==> config.mk <==
export PLATFORM = ihp-sg13g2
export DESIGN_NAME = nibble_serial_adder_ctrl
export DESIGN_NICKNAME = d
export VERILOG_FILES = /design/src/rtl/nibble_serial_adder_ctrl.sv
export SDC_FILE = /design/constraint.sdc
export NUM_CORES = 1
export LEC_CHECK = 0
export BUFFER_PORTS_ARGS = -buffer_cell sg13g2_buf_2
export CAP_MARGIN = 0
export CORE_MARGIN = 20
export CORE_UTILIZATION = 45
export DETAILED_ROUTE_END_ITERATION = 8
export PLACE_DENSITY = 0.69
export SLEW_MARGIN = 20
export SYNTH_ARGS = -nofsm -noshare
export SYNTH_HDL_FRONTEND = slang
export SYNTH_SLANG_ARGS = --single-unit
==> constraint.sdc <==
create_clock -name clk -period 1.4 [get_ports clk]
set_input_delay 0.42 -clock clk [delete_from_list [all_inputs] [get_ports clk]]
set_output_delay 0.42 -clock clk [all_outputs]
set_load 0.05 [all_outputs]
==> src/rtl/nibble_serial_adder_ctrl.sv <==
// Serial 10-bit signed add/sub built from one 4-bit adder slice.
// Operands are sign-extended to 12 bits and processed one nibble per cycle.
module nibble_serial_adder_ctrl (
  input  logic       clk,
  input  logic       rst_n,
  input  logic       start,
  input  logic       op_sub,
  input  logic [9:0] A,
  input  logic [9:0] B,
  output logic       busy,
  output logic       done,
  output logic [9:0] Sum,
  output logic       Overflow
);

  typedef enum logic [2:0] {
    IDLE,
    NIB0,
    NIB1,
    NIB2,
    DONE
  } state_t;

  state_t      state;
  logic [11:0] opa;
  logic [11:0] opb;
  logic        carry;
  logic [7:0]  work;

  logic [3:0]  mux_a;
  logic [3:0]  mux_b;
  logic [3:0]  slice_sum;
  logic        slice_cout;

  always_comb begin
    mux_a = 4'd0;
    mux_b = 4'd0;
    case (state)
      NIB0: begin
        mux_a = opa[3:0];
        mux_b = opb[3:0];
      end
      NIB1: begin
        mux_a = opa[7:4];
        mux_b = opb[7:4];
      end
      NIB2: begin
        mux_a = opa[11:8];
        mux_b = opb[11:8];
      end
      default: ;
    endcase
  end

  // the single shared 4-bit adder slice
  assign {slice_cout, slice_sum} =
    {1'b0, mux_a} + {1'b0, mux_b} + {4'd0, carry};

  // res[10] always equals res[11] for sign-extended 10-bit inputs
  logic unused_res10;
  assign unused_res10 = slice_sum[2];

  always_ff @(posedge clk or negedge rst_n) begin
    if (!rst_n) begin
      state    <= IDLE;
      opa      <= 12'd0;
      opb      <= 12'd0;
      carry    <= 1'b0;
      work     <= 8'd0;
      busy     <= 1'b0;
      done     <= 1'b0;
      Sum      <= 10'd0;
      Overflow <= 1'b0;
    end else begin
      case (state)
        IDLE: begin
          if (start) begin
            opa   <= {{2{A[9]}}, A};
            opb   <= op_sub ? ~{{2{B[9]}}, B}
                            :  {{2{B[9]}}, B};
            carry <= op_sub;
            busy  <= 1'b1;
            state <= NIB0;
          end
        end
        NIB0: begin
          work[3:0] <= slice_sum;
          carry     <= slice_cout;
          state     <= NIB1;
        end
        NIB1: begin
          work[7:4] <= slice_sum;
          carry     <= slice_cout;
          state     <= NIB2;
        end
        NIB2: begin
          Sum      <= {slice_sum[1:0], work};
          Overflow <= slice_sum[3] ^ slice_sum[1];
          carry    <= 1'b0;
          done     <= 1'b1;
          state    <= DONE;
        end
        DONE: begin
          done  <= 1'b0;
          busy  <= 1'b0;
          state <= IDLE;
        end
        default: begin
          done  <= 1'b0;
          busy  <= 1'b0;
          state <= IDLE;
        end
      endcase
    end
  end

endmodule
==> flow_summary.toml, run 1 <==
[status]
status = "complete, but fails checks"
violations = "setup timing"

[power_and_ir_drop]
p_leak_nw = 267.5
p_sw_mw = 1.711
p_comb_share_pct = 40.9
sw_frac_of_total_pct = 29.48
ir_drop_mv = 9.945
clkPwrFrac_pct = 9.4
powerDensity_nw_per_um2 = 1215
intPower_mw = 4.092
p_seq_share_pct = 49.7

[final_layout]
final_cell_mix = "dfrbpq_1 (44), buf_2 (44), mux2_1 (38)"
fin_cells = 277
final_layout_size_suffix_gt1_share_pct = 22.02
fin_area_um2 = 4777
n_antenna_cell = 0
area_growth_pct = 17.39
layout.nets = 296

[floorplan]
io_pins = 37
initial_core_util_pct = 47.44
die_h_um = 135.1
die_area_um2 = 18250
core.rowCount = 24
coreArea_um2 = 8578
die_w_um = 135.1
tap_cells = 0

[worst_setup_path]
crit_type = "register to register"
critPathLaunchType = "register"
cp_max_fo = 8
cp.arrival_ps = 1560
critPathCaptureType = "register"
r2r_start = "state[0]"
cp.required_ps = 1510
cpMostUsedCell = "mux2_1"
crit_chain = "buf_1 -> mux2_1 -> a22oi_1 -> or4_1 -> a221oi_1 -> nor3_2 -> xnor2_1 -> xor2_1 -> mux2_1"
max_stage_delay_ps = 230
startpoint = "state[0]"
crit_slowest_cell = "dfrbpq_2"

[placed_design]
place_congestion = 0.5006
place_area_um2 = 4545
dp_hpwl_mm = 4.982
dpl.cell_count = 257
dp_worst_setup_slack_ps = -3.223
port_buffers = 36

[global_routing]
antenna_found_initial = 0
grt_pass1_wl_mm = 9.986
grt_pass1_vias = 1645
grt_max_degree = 9
grt_usage_pct = 5.056
gr-total-overflow = 0

[cts]
cts_buffer_depth = 2
clk_pin_slew_ps = 40
cts.htree.levels = 3
cts_root_buf = "buf_4"
cts_buffers = 9
cts_num_sinks = 45
hold_buffers = 0
clk_latency_ps = 230
tritoncts = "done"

[timing]
finalCriticalPeriod_ps = 1445
slew_headroom_pct = 90.89
drv_fanout = 0
drv_slew = 0
fin_crit_sh_pct = 103.2
max_freq_mhz = 692.1
setup_viol = 6
fin_skew_ps = 6.406
tns_ps = -89.12
tightest_slew_ps = 228.4
rsz0062_at_grt = "true"
setup_ws_ps = -44.82
finalHoldViolations = 0

[worst_hold_path]
hold_start = "opb[1]"
hold_path.class = "register to register"

[logic_synthesis]
synthDistinctLibCells = 26
synth_nets = 225
syn_inst = 201
yosys-top-cells-area = "dfrbpq_1 (54%), mux2_1 (17%), xnor2_1 (5.0%)"
syn_area_per_cell_um2 = 20.25
seq_area_frac_synth_pct = 54.17
yosys.area.top_type = "dfrbpq_1"
yosysWarnings = 1
netlist_area_um2 = 4070
synth_top_cell_area_share_pct = 54.17
ys_ff_latch = 45

[detailed_routing]
dr.pass1.iters = 4
wl_per_cell_um = 22.66
wl_mm = 6.278
vias = 1557
drt_iter0_markers = 57
drtAntennaViolNets = 0
vias_per_cell = 5.621
drc_errors = 0

[job]
cap_violations = 0
## path summary, 6_finish.rpt
kind	slack, ps	to	depth (start not counted)
max in group asynchronous	670	opb[1]	2
worst max-delay path	-40	Overflow	9
worst max register to register	-40	Overflow	9
min in group asynchronous	440	opa[9]	1
worst min-delay path	290	opb[1]	2
worst min register to register	290	opb[1]	2
## timing repair
action                     4_1_cts  5_1_grt
pin swaps                        1        3
setup endpoints to repair        1        9
resized for setup                0        5
gates cloned                     0        0
setup buffers                    0        4
## flip-flops by register name (all words and copies together) (netlist names)
name / count
work: 8
opa: 10
done: 1
carry: 1
state: 3
Sum: 10
opb: 10
Overflow: 1
busy: 1
## logic make-up (layout without fill, tap and decap cells)
kind of cell	after synthesis	after routing	share of synthesized area, %
XOR/XNOR	19	19	6.777
AO/OA/AOI/OAI	29	29	6.995
AND/OR/NAND/NOR	53	53	11.01
buffers and inverters	17	93	4.102
flip-flops	45	45	54.17
multiplexers	38	38	16.94
## area by class of cell
class,count,area [µm²]
clock buffers,13,159.7
inverters,3,16.33
fillers,462,3801
clock inverters,3,16.33
flip-flops and latches,45,2206
multi-input cells,139,1722
repair buffers,74,656.8
## per-layer routing
metal   vias to the layer above  track usage [%]  routed length [µm]
Metal1                      876                -                   -
Metal2                      663            12.70                3353
Metal3                       18            8.086                2852
Metal4                        0                0                  72
Metal5                        -                0                   0
## power by group through the flow
stage                     clock network, mW  logic, mW  registers [mW]
final                                 0.548       2.37            2.88
after floorplan                           0       1.58            3.09
after global routing                  0.619       2.58            2.94
after detailed placement                  0       2.32            2.92
after CTS                             0.564       2.33            2.90
after global placement                    0       2.28            2.91
## worst max-delay path: cells and delay by family (launching register included)
kind | cells | cell delay [ps]
compound gates | 2 | 260
xor+xnor | 2 | 230
buf+inv | 1 | 90
flops | 1 | 230
mux | 2 | 250
simple gates | 2 | 290
## Yosys cell counts (all sizes together)
cell,number
mux2,38
xnor2,14
xor2,5
and2,3
a221oi,1
nand2b,2
nor4,1
o21ai,14
dfrbpq,45
nand2,17
nor2b,6
buf,14
nor3,5
inv,3
or4,2
a21o,2
nor2,12
a21oi,7
a22oi,5
and3,1
or2,2
nand3,2
## stage by stage
step,hold slack (ps),utilization [%],power (mW)
6_report,287.1,55.69,5.802
5_1_grt,313.2,55.69,6.142
4_1_cts,290.0,55.03,5.793
3_5_place_dp,278.3,52.98,5.245
3_3_place_gp,277.9,52.98,5.194
2_1_floorplan,261.2,-,4.664
Power figures use the tool's default switching activity.
==> run 2, diff against run 1 <==
CORE_UTILIZATION = 51   (was 45)
PLACE_DENSITY = 0.76   (was 0.69)
==> flow_summary.toml, run 2 (synthesized netlist as in run 1, its figures left out) <==
[global_routing]
grt_pass1_wl_mm = 10.48
grt_pass1_vias = 1676
grt_max_degree = 9
antenna_found_initial = 0
grt_usage_pct = 5.813
gr-total-overflow = 0

[cts]
clk_latency_ps = 230
cts.htree.levels = 3
cts_buffer_depth = 2
cts_buffers = 9
cts_root_buf = "buf_4"
clk_pin_slew_ps = 40
tritoncts = "done"
cts_num_sinks = 45

[timing]
fin_skew_ps = 4.708
finalHoldViolations = 0
fin_crit_sh_pct = 102.0
tightest_slew_ps = 224.4
drv_slew = 0
drv_fanout = 0
slew_headroom_pct = 91.05
finalCriticalPeriod_ps = 1427
setup_ws_ps = -27.40
max_freq_mhz = 700.6
setup_viol = 3
rsz0062_at_grt = "true"

[worst_setup_path]
timing.rr.end = "Overflow"
cp_max_fo = 7
reg2reg_slack_ps = -30
crit_chain = "nor2b_2 -> buf_2 -> a22oi_1 -> or2_1 -> a221oi_1 -> nor3_2 -> xnor2_1 -> xor2_1 -> mux2_1"
crit_slowest_cell = "dfrbpq_2"
r2r_start = "state[0]"
reg2reg_depth = 9
critPathCaptureType = "register"
critPathLaunchType = "register"
cp.required_ps = 1510
cp.arrival_ps = 1540
crit_type = "register to register"
max_stage_delay_ps = 240

[detailed_routing]
wl_mm = 6.696
dr.pass1.iters = 4
vias = 1587
drc_errors = 0
vias_per_cell = 5.729
drtAntennaViolNets = 0
drt_iter0_markers = 113
wl_per_cell_um = 24.17

[final_layout]
layout.nets = 296
final_layout_size_suffix_gt1_share_pct = 25.63
fin_area_um2 = 4812
final_cell_mix = "buf_2 (46), dfrbpq_1 (44), mux2_1 (38)"
top_regs = "Sum: 10 flops, opa: 10 flops, opb: 10 flops"
n_antenna_cell = 0
layout_commonest_cell = "buf_2"
area_growth_pct = 18.23

[floorplan]
io_pins = 37
tap_cells = 0
initial_core_util_pct = 55.11
coreArea_um2 = 7385
core.rowCount = 22
die_h_um = 129.3
die_area_um2 = 16730
die_w_um = 129.3

[worst_hold_path]
min_to = "opb[2]"
hold_path.class = "register to register"
hold_depth = 2
hold_start = "opb[2]"

[power_and_ir_drop]
finalPower_mw = 5.915
powerDensity_nw_per_um2 = 1229
p_leak_nw = 189.9
ir_drop_mv = 19.97

[placed_design]
dp_worst_setup_slack_ps = -23.15
place_area_um2 = 4534
port_buffers = 36
place_congestion = 0.4935
dp_hpwl_mm = 5.170

[status]
violations = "setup timing"
status = "complete, but fails checks"

[job]
cap_violations = 0
run 2: changes by cell type in the layout (fill, tap and decap cells not counted), moves of 2 or more:
cell and change:
nand2_1 -2, buf_2 +2, nor2_2 +4, nand2_2 +2, nor2_1 -4
run 2: final cells by class:
type / count / area (µm²)
clock buffers: 13 / 159.7
clock inverters: 3 / 16.33
fillers: 369 / 2573
inverters: 3 / 16.33
multi-input cells: 139 / 1760
flip-flops and latches: 45 / 2206
repair buffers: 74 / 653.2
run 2: metrics by stage:
step	hold WS [ps]	utilization, %	std cells	setup TNS (ps)
floorplan	261.2	-	201	0
global placement	280.5	61.40	259	0
detailed placement	281.1	61.40	259	-67.77
CTS	298.8	64.10	275	0
global route	312.5	65.16	277	-532.2
finish	292.4	65.16	277	-44.41
run 2: per-layer routing:
| metal | vias up | routed length [µm] | track usage (%) |
|---|---|---|---|
| Metal2 | 696 | 3874 | 14.97 |
| Metal3 | 16 | 2674 | 8.739 |
| Metal5 | - | 0 | 0 |
| Metal1 | 875 | - | - |
| Metal4 | 0 | 147 | 0.3137 |
run 2: power breakdown:
group | total, mW | internal (mW) | switching, mW
registers | 2.89 | 2.62 | 0.264
clock network | 0.552 | 0.274 | 0.277
logic | 2.48 | 1.24 | 1.23
run 2: how the worst max path moves through the flow:
| stage | from | end | slack, ps | cells after the start |
|---|---|---|---|---|
| 6_report | state[0] | Overflow | -30 | 9 |
| 4_1_cts | state[0] | Overflow | 3 | 9 |
| 2_1_floorplan | state[0] | Overflow | 8 | 10 |
| 5_1_grt | state[0] | Overflow | -110 | 9 |
| 3_3_place_gp | state[0] | Overflow | 20 | 9 |
| 3_5_place_dp | state[0] | work[5] | -20 | 9 |
run 2: repair_timing:
action	in CTS	in global routing
hold buffers	0	0
setup buffers	0	2
pin swaps	6	11
endpoints found under the setup margin	4	7
resized for setup	3	16
run 2: critical path: cells and delay by family (launching register included):
kind / cells / cell delay (ps)
AND/OR/NAND/NOR: 3 / 380
flip-flops: 1 / 240
buffers and inverters: 1 / 100
AO/OA/AOI/OAI: 2 / 260
multiplexers: 1 / 120
XOR/XNOR: 2 / 220
==> run 3, diff against run 2 <==
PLACE_DENSITY = 0.74   (was 0.76)
==> flow_summary.toml, run 3 (synthesized netlist as in run 1, its figures left out) <==
[floorplan]
die_w_um = 129.3
io_pins = 37
die_h_um = 129.3
tap_cells = 0
core.rowCount = 22
initial_core_util_pct = 55.11
coreArea_um2 = 7385
die_area_um2 = 16730

[timing]
setup_ws_ps = -8.292
fin_skew_ps = 4.945
rsz0062_at_grt = "true"
setup_viol = 1
max_freq_mhz = 710.1
drv_slew = 0
finalHoldWorstSlack_ps = 294.2
drv_fanout = 0
finalCriticalPeriod_ps = 1408
tns_ps = -8.292
tightest_slew_ps = 225.7
fin_crit_sh_pct = 100.6
finalHoldViolations = 0
slew_headroom_pct = 91.00

[global_routing]
grt_usage_pct = 5.527
grt-busiest-layer = "Metal2"
gr-total-overflow = 0
grt_max_degree = 9
grt_pass1_vias = 1557
grtUsagemetal3_pct = 8.782
antenna_found_initial = 0
grt_util_metal2_pct = 13.92
grt_pass1_wl_mm = 9.957
grtUsagemetal4_pct = 0

[worst_setup_path]
reg2reg_slack_ps = -8
cp.arrival_ps = 1520
cp.required_ps = 1510
cp_max_fo = 8
crit_type = "register to register"
critPathCaptureType = "register"
critPathLaunchType = "register"

[cts]
cts.htree.levels = 3
clk_pin_slew_ps = 40
hold_buffers = 0
tritoncts = "done"
cts_root_buf = "buf_4"
clk_latency_ps = 230
cts_setup_buffers = 0
cts_buffer_depth = 2
cts_buffers = 9
cts_num_sinks = 45

[final_layout]
layout.nets = 291
area_growth_pct = 16.32
final_cell_mix = "dfrbpq_1 (43), buf_2 (42), mux2_1 (38)"
fin_area_um2 = 4734
final_layout_size_suffix_gt1_share_pct = 22.43
layout_commonest_cell = "dfrbpq_1"
n_antenna_cell = 0
top_regs = "Sum: 10 flops, opa: 10 flops, opb: 10 flops"
num-fill-cells = 363

[placed_design]
place_area_um2 = 4518
place_congestion = 0.5052
port_buffers = 36
dp_hpwl_mm = 5.084
dp_worst_setup_slack_ps = 16.30

[status]
status = "complete, but fails checks"
violations = "setup timing"

[detailed_routing]
wl_metal2_mm = 3.639
vias = 1523
dr.pass1.iters = 4
vias_per_cell = 5.599
drc_errors = 0
wl_mm = 6.354
dr_wl_metal3_mm = 2.668
wl_per_cell_um = 23.36
drt_iter0_markers = 50
route.metal4.wl_um = 47
drtAntennaViolNets = 0

[power_and_ir_drop]
ir_drop_mv = 7.870
finalPower_mw = 5.794
p_leak_nw = 195.5
powerDensity_nw_per_um2 = 1224

[worst_hold_path]
hold_path.class = "register to register"

[job]
cap_violations = 0
run 3: cell count changes in the layout (fill, tap and decap cells not counted), sizes merged:
cell / delta
buf: -5
run 3: stage by stage:
step                      std cells  util [%]
final                           272     64.10
after global routing            272     64.10
after CTS                       272     63.59
after detailed placement        256     61.18
after global placement          256     61.18
after floorplan                 201         -
run 3: final timing paths:
| path | end | start | depth (start not counted) |
|---|---|---|---|
| max in group asynchronous | work[0] | rst_n | 2 |
| min in group asynchronous | work[3] | rst_n | 2 |
| worst max-delay path | Overflow | state[0] | 9 |
| worst min register to register | busy | busy | 2 |
| worst max register to register | Overflow | state[0] | 9 |
| worst min-delay path | busy | busy | 2 |
run 3: routing by layer:
layer | vias up | part of all wire [%]
Metal5 | - | 0
Metal4 | 0 | 0.74
Metal3 | 14 | 42
Metal2 | 646 | 57
Metal1 | 863 | -
run 3: repair_timing:
action / in CTS / in global routing
resized for setup: 1 / 6
pin swaps: 0 / 1
endpoints found under the setup margin: 1 / 7
run 3: cell type report:
type                       count  area (µm²)  share of cell area (%)
multi-input combinational    139        1718                   36.30
clock buffer                  13       159.7                   3.373
sequential                    45        2208                   46.65
clock inverter                 3       16.33                  0.3450
timing repair buffer          69       615.1                   12.99
inverter                       3       16.33                  0.3450
run 3: report_power, final:
group / total, mW / internal [mW] / switching, mW
sequential: 2.89 / 2.63 / 0.268
combinational: 2.35 / 1.19 / 1.17
clock: 0.546 / 0.274 / 0.272
total: 5.79 / 4.09 / 1.71
run 3: worst max-delay path: stages, from the launching register on:
cell and delay [ps]:
dfrbpq_2 230, buf_8 100, nand2b_1 70, and3_1 100, or4_1 220, a221oi_1 150, nor3_1 80, xnor2_1 120
xor2_1 110, mux2_1 120
